==> src/rtl/mcpu_ctrl_pkg.sv <==
// Shared definitions for the multi-cycle MIPS controller: state codes,
// opcode/funct constants, ALU operation codes and the ID-stage decode.
// Optional feature macro: MCPU_CTRL_JAL_EN (enables the JAL state).
package mcpu_ctrl_pkg;

    typedef enum logic [3:0] {
        ST_IF      = 4'd0,
        ST_ID      = 4'd1,
        ST_MEM_ADR = 4'd2,
        ST_MEM_RD  = 4'd3,
        ST_MEM_WB  = 4'd4,
        ST_MEM_WR  = 4'd5,
        ST_R_EX    = 4'd6,
        ST_R_WB    = 4'd7,
        ST_I_EX    = 4'd8,
        ST_I_WB    = 4'd9,
        ST_BEQ     = 4'd10,
        ST_BNE     = 4'd11,
        ST_J       = 4'd12,
        ST_JAL     = 4'd13
    } state_t;

    localparam logic [5:0] OP_RTYPE = 6'b000000;
    localparam logic [5:0] OP_LW    = 6'b100011;
    localparam logic [5:0] OP_SW    = 6'b101011;
    localparam logic [5:0] OP_BEQ   = 6'b000100;
    localparam logic [5:0] OP_BNE   = 6'b000101;
    localparam logic [5:0] OP_J     = 6'b000010;
    localparam logic [5:0] OP_JAL   = 6'b000011;
    localparam logic [5:0] OP_ADDI  = 6'b001000;
    localparam logic [5:0] OP_SLTI  = 6'b001010;
    localparam logic [5:0] OP_ANDI  = 6'b001100;
    localparam logic [5:0] OP_ORI   = 6'b001101;
    localparam logic [5:0] OP_XORI  = 6'b001110;

    localparam logic [5:0] FN_ADD = 6'b100000;
    localparam logic [5:0] FN_SUB = 6'b100010;
    localparam logic [5:0] FN_AND = 6'b100100;
    localparam logic [5:0] FN_OR  = 6'b100101;
    localparam logic [5:0] FN_XOR = 6'b100110;
    localparam logic [5:0] FN_NOR = 6'b100111;
    localparam logic [5:0] FN_SLT = 6'b101010;
    localparam logic [5:0] FN_SRL = 6'b000010;

    localparam logic [2:0] ALU_AND = 3'b000;
    localparam logic [2:0] ALU_OR  = 3'b001;
    localparam logic [2:0] ALU_ADD = 3'b010;
    localparam logic [2:0] ALU_XOR = 3'b011;
    localparam logic [2:0] ALU_NOR = 3'b100;
    localparam logic [2:0] ALU_SRL = 3'b101;
    localparam logic [2:0] ALU_SUB = 3'b110;
    localparam logic [2:0] ALU_SLT = 3'b111;

    // True for the R-type functions the datapath implements.
    function automatic logic is_r_funct(input logic [5:0] funct);
        return funct inside {FN_ADD, FN_SUB, FN_AND, FN_OR, FN_XOR,
                             FN_NOR, FN_SLT, FN_SRL};
    endfunction

    // State following ID; anything unsupported drops back to fetch.
    function automatic state_t decode_id(input logic [5:0] op, input logic [5:0] funct);
        state_t nxt;
        nxt = ST_IF;
        case (op)
            OP_RTYPE:      if (is_r_funct(funct)) nxt = ST_R_EX;
            OP_LW, OP_SW:  nxt = ST_MEM_ADR;
            OP_BEQ:        nxt = ST_BEQ;
            OP_BNE:        nxt = ST_BNE;
            OP_J:          nxt = ST_J;
`ifdef MCPU_CTRL_JAL_EN
            OP_JAL:        nxt = ST_JAL;
`endif
            OP_ADDI, OP_SLTI, OP_ANDI, OP_ORI, OP_XORI: nxt = ST_I_EX;
            default:       nxt = ST_IF;
        endcase
        return nxt;
    endfunction

endpackage

==> src/rtl/mcpu_ctrl_alu_dec.sv <==
// ALU operation decoder: fetch/decode/address states add, branches
// subtract, execute states follow funct (R-type) or opcode (I-type).
module mcpu_alu_dec
    import mcpu_ctrl_pkg::*;
(
    input  state_t      state,
    input  logic [5:0]  op,
    input  logic [5:0]  funct,
    output logic [2:0]  alu_op
);

    // Combinational map from (state, op, funct) to the ALU code.
    always_comb begin
        alu_op = ALU_AND;
        case (state)
            ST_IF, ST_ID, ST_MEM_ADR: alu_op = ALU_ADD;
            ST_R_EX: begin
                case (funct)
                    FN_ADD:  alu_op = ALU_ADD;
                    FN_SUB:  alu_op = ALU_SUB;
                    FN_AND:  alu_op = ALU_AND;
                    FN_OR:   alu_op = ALU_OR;
                    FN_XOR:  alu_op = ALU_XOR;
                    FN_NOR:  alu_op = ALU_NOR;
                    FN_SLT:  alu_op = ALU_SLT;
                    FN_SRL:  alu_op = ALU_SRL;
                    default: alu_op = ALU_ADD;
                endcase
            end
            ST_I_EX: begin
                case (op)
                    OP_ADDI: alu_op = ALU_ADD;
                    OP_SLTI: alu_op = ALU_SLT;
                    OP_ANDI: alu_op = ALU_AND;
                    OP_ORI:  alu_op = ALU_OR;
                    OP_XORI: alu_op = ALU_XOR;
                    default: alu_op = ALU_ADD;
                endcase
            end
            ST_BEQ, ST_BNE: alu_op = ALU_SUB;
            default: alu_op = ALU_AND;
        endcase
    end

endmodule

==> src/rtl/mcpu_ctrl.sv <==
// Multi-cycle MIPS control unit: Moore FSM with memory-ready handshakes
// in fetch and memory access. Write enables are held low during reset.
// Optional feature macro: MCPU_CTRL_JAL_EN (jump-and-link support).
module mcpu_ctrl
    import mcpu_ctrl_pkg::*;
(
    input  logic        clk,
    input  logic        reset,
    input  logic [31:0] Inst,
    input  logic        zero,
    input  logic        MIO_ready,
    output logic        IRWrite,
    output logic [1:0]  RegDst,
    output logic [1:0]  MemtoReg,
    output logic        RegWrite,
    output logic        ALUSrcA,
    output logic [1:0]  ALUSrcB,
    output logic [2:0]  ALU_operation,
    output logic        IorD,
    output logic [1:0]  PCSource,
    output logic        Branch,
    output logic        PCWriteCond,
    output logic        PCWrite,
    output logic        MemRead,
    output logic        MemWrite,
    output logic [3:0]  state_out
);

    state_t     state_q, state_d;
    logic [5:0] op, funct;

    assign op        = Inst[31:26];
    assign funct     = Inst[5:0];
    assign state_out = state_q;

    // Branch resolution lives in the datapath, so zero is not consulted here.
    logic unused_inputs;
    assign unused_inputs = ^{zero, Inst[25:6]};

    // State register; reset forces fetch immediately.
    always_ff @(posedge clk or posedge reset) begin
        if (reset) state_q <= ST_IF;
        else       state_q <= state_d;
    end

    // Next-state logic.
    always_comb begin
        state_d = state_q;
        case (state_q)
            ST_IF:      if (MIO_ready) state_d = ST_ID;
            ST_ID:      state_d = decode_id(op, funct);
            ST_MEM_ADR: state_d = (op == OP_SW) ? ST_MEM_WR : ST_MEM_RD;
            ST_MEM_RD:  if (MIO_ready) state_d = ST_MEM_WB;
            ST_MEM_WR:  if (MIO_ready) state_d = ST_IF;
            ST_R_EX:    state_d = ST_R_WB;
            ST_I_EX:    state_d = ST_I_WB;
            default:    state_d = ST_IF;
        endcase
    end

    mcpu_alu_dec u_alu_dec (
        .state  (state_q),
        .op     (op),
        .funct  (funct),
        .alu_op (ALU_operation)
    );

    // Per-state output decode; reset suppresses every write enable.
    always_comb begin
        IRWrite     = 1'b0;
        RegDst      = 2'b00;
        MemtoReg    = 2'b00;
        RegWrite    = 1'b0;
        ALUSrcA     = 1'b0;
        ALUSrcB     = 2'b00;
        IorD        = 1'b0;
        PCSource    = 2'b00;
        Branch      = 1'b0;
        PCWriteCond = 1'b0;
        PCWrite     = 1'b0;
        MemRead     = 1'b0;
        MemWrite    = 1'b0;
        case (state_q)
            ST_IF: begin
                MemRead = 1'b1;
                ALUSrcB = 2'b01;
                IRWrite = MIO_ready;
                PCWrite = MIO_ready;
            end
            ST_ID:      ALUSrcB = 2'b11;
            ST_MEM_ADR: begin
                ALUSrcA = 1'b1;
                ALUSrcB = 2'b10;
            end
            ST_MEM_RD: begin
                IorD    = 1'b1;
                MemRead = 1'b1;
            end
            ST_MEM_WB: begin
                MemtoReg = 2'b01;
                RegWrite = 1'b1;
            end
            ST_MEM_WR: begin
                IorD     = 1'b1;
                MemWrite = 1'b1;
            end
            ST_R_EX:    ALUSrcA = 1'b1;
            ST_R_WB: begin
                RegDst   = 2'b01;
                RegWrite = 1'b1;
            end
            ST_I_EX: begin
                ALUSrcA = 1'b1;
                ALUSrcB = 2'b10;
            end
            ST_I_WB:    RegWrite = 1'b1;
            ST_BEQ, ST_BNE: begin
                ALUSrcA     = 1'b1;
                PCWriteCond = 1'b1;
                PCSource    = 2'b01;
                Branch      = (state_q == ST_BEQ);
            end
            ST_J: begin
                PCSource = 2'b10;
                PCWrite  = 1'b1;
            end
`ifdef MCPU_CTRL_JAL_EN
            ST_JAL: begin
                PCSource = 2'b10;
                PCWrite  = 1'b1;
                RegWrite = 1'b1;
                RegDst   = 2'b10;
                MemtoReg = 2'b10;
            end
`endif
            default: ;
        endcase
        if (reset) begin
            IRWrite     = 1'b0;
            PCWrite     = 1'b0;
            PCWriteCond = 1'b0;
            RegWrite    = 1'b0;
            MemWrite    = 1'b0;
        end
    end

endmodule
==> config.mk <==
export PLATFORM = ihp-sg13g2
export DESIGN_NAME = mcpu_ctrl
export DESIGN_NICKNAME = d
export VERILOG_FILES = /design/src/rtl/mcpu_ctrl_pkg.sv /design/src/rtl/mcpu_ctrl_alu_dec.sv /design/src/rtl/mcpu_ctrl.sv
export SDC_FILE = /design/constraint.sdc
export NUM_CORES = 1
export LEC_CHECK = 0
export BUFFER_PORTS_ARGS = -buffer_cell sg13g2_buf_2
export CAP_MARGIN = 25
export CORE_MARGIN = 20
export CORE_UTILIZATION = 30
export CTS_CLUSTER_DIAMETER = 120
export DETAILED_ROUTE_END_ITERATION = 6
export GPL_TIMING_DRIVEN = 0
export PLACE_DENSITY_LB_ADDON = 0.25
export SLEW_MARGIN = 15
export SYNTH_ARGS = -nofsm -noshare
export SYNTH_HDL_FRONTEND = slang
export SYNTH_SLANG_ARGS = --single-unit
==> constraint.sdc <==
create_clock -name clk -period 0.9 [get_ports clk]
set_input_delay 0.045 -clock clk [delete_from_list [all_inputs] [get_ports clk]]
set_output_delay 0.045 -clock clk [all_outputs]
set_load 0.02 [all_outputs]
==> impl_metrics.json, run 1 <==
{
  "status": "finished with violations",
  "violations": "setup timing",
  "dr_wl_metal4_um": 278,
  "slew_viol_final": 0,
  "clock.fmax_mhz": 925,
  "fin_area_sq_um": 2570,
  "clock_skew_ns": 0.00170,
  "ioPinCount": 60,
  "gp_congestion": 0.532,
  "drt-vias-per-instance": 5.83,
  "drive_above_1_share_pct": 47.8,
  "grtUsageTotal_pct": 5.67,
  "grt_max_degree": 9,
  "initial_core_util_pct": 33.2,
  "ys_ff_latch": 4,
  "drt_iter0_drc": 82,
  "regToRegSetupSlack_ns": -0.11,
  "cts_made_buffers": 3,
  "grt-ovfl-total": 0,
  "drtAntennaViolNets": 0,
  "clk_pin_slew_ns": 0.04,
  "final_cell_mix": "37 x buf_2, 24 x buf_1, 19 x buf_8, 18 x o21ai_1, 10 x nor2_2",
  "cts.sinks": 4,
  "h-tree-depth": 1,
  "antennaDiodeCount": 0,
  "numPortBuffers": 35,
  "cp.arrival_ns": 1.04,
  "startpoint_type": "flop",
  "critPathCapture": "PCWrite",
  "fillCellCount": 204,
  "hp-class": "input pin to flop",
  "clk_latency_ns": 0.14,
  "core_sq_um": 3980,
  "synth_warnings": 1,
  "dr.max_layer_used": "Metal4",
  "postLayoutCoreUtil_pct": 64.7,
  "avgSynthCellArea_sq_um": 10.4,
  "wire_per_inst_um": 24.9,
  "synth_cell_types": 32,
  "grt_pass1_wl_um": 7210,
  "ys_seq_area_share_pct": 14.9,
  "grt_pass1_vias": 1182,
  "hpwl_um": 3300,
  "tritoncts": "built",
  "r2r_cells": 6,
  "placed_area_sq_um": 1690,
  "tap_cells": 0,
  "worst_setup_path_end_kind": "output port",
  "largest_register_ffs": 4,
  "rsz0062_at_grt": "true",
  "dieArea_sq_um": 11300,
  "netlist_instances": 127,
  "antenna_found_initial": 0,
  "post-route-min-period_ns": 1.08,
  "vias": 1206,
  "cp-startpoint": "state_out[0]",
  "critPathMaxFanout": 3,
  "netlist_area_sq_um": 1320,
  "period_share_pct": 120,
  "final_nets": 244,
  "critPathRequiredTime_ns": 0.85,
  "irDropWorstVdd_mv": 3.49,
  "wl_metal2_um": 2730,
  "drv_cap": 0,
  "critPathKind": "flop to output port",
  "maxSlewHeadroom_pct": 92.9,
  "cts.path.max_buffers": 2,
  "tns_ns": -1.74,
  "drv_fanout": 0,
  "power.total_mw": 3.02,
  "worstReg2RegStart": "state_out[0]",
  "worst_slew_pin_slew_ns": 0.177,
  "setup_viol": 18,
  "hold_ws_ns": 0.0942,
  "die_h_um": 106,
  "syn_to_final_growth_pct": 95.0,
  "final_common_cell": "buf_2",
  "cts_root_buffer": "buf_2",
  "post-route-drc-count": 0,
  "power_density_nw_per_um2": 1170,
  "leakagePower_nw": 118,
  "rows": 16,
  "wl_metal3_um": 2150,
  "drt-total-wl_um": 5150,
  "dr.pass1.iters": 4,
  "reg2reg_to": "state_out[1]",
  "multi_input_area_sq_um": 1120,
  "die_w_um": 106,
  "hold_viol": 0,
  "final-seq-area_sq_um": 203,
  "setup_slack_ns": -0.181
}
metrics by stage:
| stage | instances | setup slack, ns |
|---|---|---|
| after global placement | 163 | -0.124 |
| after floorplan | 128 | -0.00563 |
| after detailed placement | 168 | -0.252 |
| final | 207 | -0.181 |
| after global routing | 207 | -0.233 |
| after CTS | 200 | -0.142 |
what timing repair did:
action / in CTS / in global routing
resized for setup: 35 / 45
pin swaps: 16 / 18
endpoints found under the setup margin: 22 / 22
hold buffers: 0 / 0
setup buffers: 28 / 11
cell usage after synthesis:
| cell type | count | area share (%) |
|---|---|---|
| dfrbpq_1 | 4 | 15 |
| nor2b_2 | 2 | 1.9 |
| and3_1 | 1 | 0.96 |
| or2_1 | 3 | 2.1 |
| nand4_1 | 2 | 1.7 |
| a221oi_1 | 1 | 1.1 |
| buf_1 | 3 | 1.7 |
| nor4_1 | 3 | 2.5 |
| nor2_1 | 17 | 9.4 |
| nand3b_1 | 1 | 0.96 |
| xor2_1 | 1 | 1.1 |
| and2_1 | 1 | 0.69 |
| nor3_1 | 7 | 4.8 |
| inv_2 | 1 | 0.55 |
| buf_4 | 2 | 2.2 |
| nor2b_1 | 5 | 3.4 |
| and4_1 | 1 | 1.1 |
| a21o_1 | 2 | 1.9 |
| nand3_1 | 5 | 3.4 |
| tielo | 1 | 0.55 |
| a21oi_1 | 5 | 3.4 |
| nor4_2 | 1 | 1.7 |
| nand2b_1 | 6 | 4.1 |
| xnor2_1 | 2 | 2.2 |
| o21ai_1 | 18 | 12 |
| or4_1 | 1 | 1.1 |
| nand2_1 | 13 | 7.2 |
| nor2_2 | 1 | 0.83 |
| or3_1 | 2 | 1.9 |
| inv_1 | 9 | 3.7 |
| a22oi_1 | 4 | 3.3 |
| buf_2 | 2 | 1.4 |
area by class of cell:
type	instances	area share (%)
clock buffer	4	1.34
multi-input combinational	105	43.4
timing repair buffer	75	39.8
sequential	4	7.90
tie	2	0.564
buffer	7	4.23
inverter	10	2.75
layer usage:
layer | vias to the layer above | GRT usage, %
Metal5 | - | 0
Metal4 | 0 | 0.879
Metal3 | 52 | 8.43
Metal2 | 557 | 14.2
Metal1 | 597 | -
critical path: stages, from the launching register on:
cell      delay, ns
dfrbpq_2       0.21
buf_2          0.10
inv_2          0.07
nand2_2        0.07
buf_1          0.10
nor2_2         0.10
a21o_1         0.15
buf_8          0.09
cells by family (layout without fill, tap and decap cells):
| logic type | after synthesis | after routing | synth area share (%) |
|---|---|---|---|
| buf+inv | 17 | 96 | 9.49 |
| other cells | 1 | 2 | 0.550 |
| flops | 4 | 4 | 14.9 |
| compound gates | 30 | 30 | 22.1 |
| simple gates | 72 | 72 | 49.7 |
| xor+xnor | 3 | 3 | 3.30 |
power by group:
group          total [mW]  switching (mW)  internal [mW]
combinational        2.49            1.10           1.39
clock               0.131          0.0529         0.0777
sequential          0.396          0.0517          0.344
worst min-delay path by stage:
stage / startpoint / to / cells after the start
floorplan: Inst[27] / state_out[1] / 1
global placement: Inst[27] / state_out[1] / 2
detailed placement: Inst[27] / state_out[1] / 2
CTS: Inst[27] / state_out[1] / 2
global route: Inst[27] / state_out[1] / 2
finish: Inst[27] / state_out[1] / 2
No activity file was read; power rests on OpenSTA's default activity.
==> inputs of run 2 (changes only) <==
GPL_TIMING_DRIVEN = unset   (was 0)
MAX_ROUTING_LAYER = Metal4   (was unset)
==> run 2 against run 1 <==
Net effect: the flow still finishes with violations (setup timing); design area shrank 12%; first-iteration DRC count shrank 4.9%; core utilization shrank 8.0 points; clock power is essentially flat; routed wire length shrank 13%; via count shrank 3.2%; sequential share of layout area grew 1.1 points; global-route usage grew 1.7 points; final cell count grew 1.9%; non-clock buffer count grew 4; clock-buffer cell count is the same; critical path depth shrank 1; largest cell class is now multi-input combinational cells; largest power group unchanged.
==> impl_metrics.json, run 2 (synthesis gave the netlist of run 1 again) <==
{
  "status": "finished with violations",
  "violations": "setup timing",
  "cpPeakStageDelay_ns": 0.23,
  "clk_latency_ns": 0.14,
  "startpoint_type": "flop",
  "core_sq_um": 3980,
  "tap_cells": 0,
  "die_h_um": 106,
  "grt-ovfl-total": 0,
  "tritoncts": "built",
  "grt_pass1_wl_um": 6810,
  "gp_congestion": 0.662,
  "clk_pin_slew_ns": 0.04,
  "dieArea_sq_um": 11300,
  "ioPinCount": 60,
  "cp.arrival_ns": 0.97,
  "numPortBuffers": 36,
  "largest_register_ffs": 4,
  "die_w_um": 106,
  "initial_core_util_pct": 33.2,
  "critPathRequiredTime_ns": 0.85,
  "crit_chain": "buf_1 -> nor2_2 -> nand3b_1 -> or2_1 -> o21ai_1 -> buf_2",
  "drt-total-wl_um": 4500,
  "postLayoutCoreUtil_pct": 56.7,
  "rows": 16,
  "cts.sinks": 4,
  "clock_skew_ns": 0.0119,
  "irDropWorstVdd_mv": 3.65,
  "power_density_nw_per_um2": 1020,
  "setup_viol": 15,
  "final_common_cell": "buf_2",
  "drt-vias-per-instance": 5.53,
  "rsz0062_at_grt": "true",
  "critPathMaxFanout": 7,
  "antennaDiodeCount": 0,
  "antenna_found_initial": 0,
  "vias": 1167,
  "critPathKind": "flop to output port",
  "wire_per_inst_um": 21.3,
  "hp-class": "input pin to flop",
  "setup_slack_ns": -0.118,
  "cts_root_buffer": "buf_2",
  "power.total_mw": 2.30,
  "drt_iter0_drc": 78,
  "hpwl_um": 3350,
  "crit_slowest_cell": "dfrbpq_2",
  "final_nets": 248,
  "h-tree-depth": 1,
  "syn_to_final_growth_pct": 70.8,
  "drv_cap": 0,
  "cp_num_buf_inv": 2,
  "hold_viol": 0,
  "final_cell_mix": "45 x buf_2, 36 x buf_1, 18 x o21ai_1, 10 x nor2_1, 9 x buf_8",
  "crit_family": "simple AND/OR/NAND/NOR gates",
  "dr.pass1.iters": 4,
  "drv_fanout": 0,
  "drtAntennaViolNets": 0,
  "grtUsageTotal_pct": 7.39,
  "maxSlewHeadroom_pct": 93.6,
  "fillCellCount": 247,
  "clock.fmax_mhz": 983,
  "grt_max_degree": 9,
  "leakagePower_nw": 123,
  "cts_made_buffers": 3,
  "post-route-drc-count": 0,
  "grt_pass1_vias": 1164,
  "cts.path.max_buffers": 2,
  "drive_above_1_share_pct": 40.8,
  "worst_slew_pin_slew_ns": 0.161,
  "postCtsHoldBufs": 0,
  "slew_viol_final": 0,
  "period_share_pct": 113,
  "worst_setup_path_end_kind": "output port",
  "post-route-min-period_ns": 1.02
}
==> run 2: cell types whose count changed in the layout (fill, tap and decap cells not counted), moves of 2 or more <==
cell and delta:
buf_16 -4, buf_2 +8, buf_4 -2, nor2_1 +2, nor2_2 -2, buf_1 +12, buf_8 -10
==> run 2: worst paths after layout <==
| check | from | endpoint | slack, ns | depth (start not counted) |
|---|---|---|---|---|
| max | state_out[0] | ALU_operation[2] | -0.12 | 6 |
| min | Inst[27] | state_out[1] | 0.11 | 2 |
| max reg2reg | state_out[0] | state_out[1] | -0.06 | 5 |
| min reg2reg | state_out[0] | state_out[0] | 0.45 | 3 |
| max in group asynchronous | reset | state_out[3] | 0.55 | 3 |
| min in group asynchronous | reset | state_out[0] | 0.31 | 3 |
==> run 2: what timing repair did <==
action	4_1_cts	5_1_grt
setup buffers	13	12
gates resized for setup	13	32
endpoints found under the setup margin	17	21
pin swaps	6	15
==> run 2: where the power goes <==
part	internal [mW]	switching, mW
Clock	0.0776	0.0523
Sequential	0.345	0.0708
Combinational	0.839	0.915
Total	1.26	1.04
==> run 2: metal layers <==
metal	track usage, %	routed length [um]
Metal5	-	0
Metal4	0	120
Metal3	8.03	1970
Metal2	13.9	2410
==> run 2: final cells by class <==
class | instances | area, sq um | share of cell area (%)
Multi-Input combinational cell | 105 | 1100 | 48.6
Timing Repair Buffer | 86 | 847 | 37.6
Sequential cell | 4 | 203 | 9.02
Inverter | 10 | 58.1 | 2.58
Clock buffer | 4 | 34.5 | 1.53
Tie cell | 2 | 14.5 | 0.644
==> run 2: metrics by stage <==
stage	std cells	area [sq um]	hold WS [ns]	worst slack, ns	setup TNS, ns
floorplan	128	1340	0.126	-0.00563	-0.00563
global placement	186	1810	0.246	0.0113	0
detailed placement	186	1810	0.250	-0.00236	-0.00236
CTS	203	2010	0.110	-0.111	-0.680
global route	211	2250	0.126	-0.191	-2.17
finish	211	2250	0.108	-0.118	-0.899
==> inputs of run 3 (changes only) <==
CORE_AREA = 20 20 83 86   (was unset)
CORE_MARGIN = unset   (was 20)
CORE_UTILIZATION = unset   (was 30)
DIE_AREA = 0 0 103 106   (was unset)
==> run 3 against run 2 <==
Net effect: setup slack gained 0.0018 ns; global-route usage grew 0.30 points; the run still ends with setup timing unresolved; design area shrank 3.9%; largest cell class unchanged; final cell count shrank 4.7%.
==> impl_metrics.json, run 3 (synthesis gave the netlist of run 1 again) <==
{
  "drtAntennaViolNets": 0,
  "ioPinCount": 60,
  "drv_cap": 0,
  "reg2reg_to": "state_out[1]",
  "grt_pass1_vias": 1105,
  "final-seq-area_sq_um": 203,
  "fillCellCount": 234,
  "grt_max_degree": 9,
  "hold_path_depth": 2,
  "cts.sinks": 4,
  "clock.fmax_mhz": 984,
  "leakagePower_nw": 114,
  "drt_iter0_drc": 79,
  "status": "finished with violations",
  "grtUsageTotal_pct": 7.69,
  "syn_to_final_growth_pct": 64.1,
  "wl_metal3_um": 1950,
  "final_common_cell": "buf_2",
  "largest_register_ffs": 4,
  "power_density_nw_per_um2": 1010,
  "drv_fanout": 0,
  "placedCellCount": 185,
  "period_share_pct": 113,
  "critPathKind": "flop to output port",
  "drt-vias-per-instance": 5.62,
  "violations": "setup timing",
  "vias": 1130,
  "cts_root_buffer": "buf_2",
  "rows": 16,
  "antennaDiodeCount": 0,
  "h-tree-depth": 1,
  "critPathMaxFanout": 5,
  "worst_setup_path_end_kind": "output port",
  "clk_pin_slew_ns": 0.03,
  "hp-class": "input pin to flop",
  "die_w_um": 103,
  "initial_core_util_pct": 35.0,
  "hpwl_um": 3370,
  "rsz0062_at_grt": "true",
  "cts_made_buffers": 3,
  "drive_above_1_share_pct": 40.3,
  "tritoncts": "built",
  "grt_pass1_wl_um": 6850,
  "wire_per_inst_um": 21.8,
  "tap_cells": 0,
  "worst_slew_pin_slew_ns": 0.164,
  "dr.pass1.iters": 4,
  "gp_congestion": 0.696,
  "grt-ovfl-total": 0,
  "startpoint_type": "flop",
  "dr_wl_metal4_um": 123,
  "r2r_cells": 7,
  "irDropWorstVdd_mv": 9.80,
  "antenna_found_initial": 0,
  "regToRegSetupSlack_ns": -0.07,
  "drt-total-wl_um": 4380,
  "critPathRequiredTime_ns": 0.85,
  "setup_slack_ns": -0.116,
  "setup_viol": 17,
  "numPortBuffers": 36,
  "postLayoutCoreUtil_pct": 57.4,
  "cp.arrival_ns": 0.97,
  "wl_metal2_um": 2300,
  "final_cell_mix": "41 x buf_2, 29 x buf_1, 18 x o21ai_1, 10 x nand2_1",
  "hold_path_end": "state_out[1]",
  "slew_viol_final": 0,
  "hold_viol": 0,
  "multi_input_area_sq_um": 1080,
  "maxSlewHeadroom_pct": 93.5,
  "placed_area_sq_um": 1820,
  "clock_skew_ns": 0.00104,
  "worstReg2RegStart": "state_out[2]",
  "dieArea_sq_um": 10900,
  "die_h_um": 106,
  "final_nets": 238,
  "hp-start": "Inst[27]",
  "cts.path.max_buffers": 2,
  "core_sq_um": 3770,
  "instances_no_fill": 201,
  "post-route-drc-count": 0,
  "post-route-min-period_ns": 1.02,
  "clk_latency_ns": 0.14,
  "fin_area_sq_um": 2160
}
## run 3: cell types whose count changed in the layout (fill, tap and decap cells not counted), sizes merged
cell	delta
buf	-10
## run 3: power breakdown
group / internal (mW) / total [mW] / switching, mW
Clock: 0.0776 / 0.128 / 0.0503
Sequential: 0.345 / 0.397 / 0.0527
Combinational: 0.773 / 1.66 / 0.888
## run 3: area by class of cell
class,count,area share (%)
Multi-Input combinational cell,105,49.8
Timing Repair Buffer,76,35.8
Sequential cell,4,9.39
Inverter,10,2.77
Clock buffer,4,1.59
Tie cell,2,0.671
## run 3: through the flow
step / setup TNS [ns] / power [mW] / hold slack, ns / worst slack (ns)
floorplan: -0.00563 / 1.13 / 0.126 / -0.00563
global placement: 0 / 1.66 / 0.244 / 0.0264
detailed placement: 0 / 1.68 / 0.236 / 0.0124
CTS: -0.927 / 2.03 / 0.0976 / -0.128
global route: -2.33 / 2.36 / 0.0991 / -0.215
finish: -0.921 / 2.19 / 0.0971 / -0.116
## run 3: repair_timing
| action | 4_1_cts | 5_1_grt |
|---|---|---|
| setup buffers | 7 | 6 |
| hold buffers | 0 | 0 |
| pin swaps | 7 | 16 |
| resized for setup | 27 | 14 |
| setup endpoints to repair | 16 | 21 |
## run 3: critical path: stages (launching register included)
cell	delay, ns
dfrbpq_2	0.19
nand2b_2	0.12
nor2_2	0.07
nand3b_1	0.11
or2_1	0.13
o21ai_1	0.09
buf_2	0.12
## run 3: layer usage
layer,global-route usage [%],part of all wire (%),up-vias
Metal1,-,-,583
Metal5,-,0,-
Metal3,8.46,45,31
Metal2,14.3,53,516
Metal4,0,2.8,0
## run 3: worst max path at each step
stage | start | cells past startpoint | slack (ns) | end
after floorplan | state_out[3] | 5 | -0.006 | ALU_operation[2]
after global placement | state_out[2] | 6 | 0.03 | RegWrite
after detailed placement | state_out[2] | 6 | 0.01 | RegWrite
after CTS | state_out[3] | 6 | -0.13 | ALU_operation[2]
after global routing | state_out[3] | 6 | -0.22 | ALU_operation[2]
final | state_out[3] | 6 | -0.12 | ALU_operation[2]
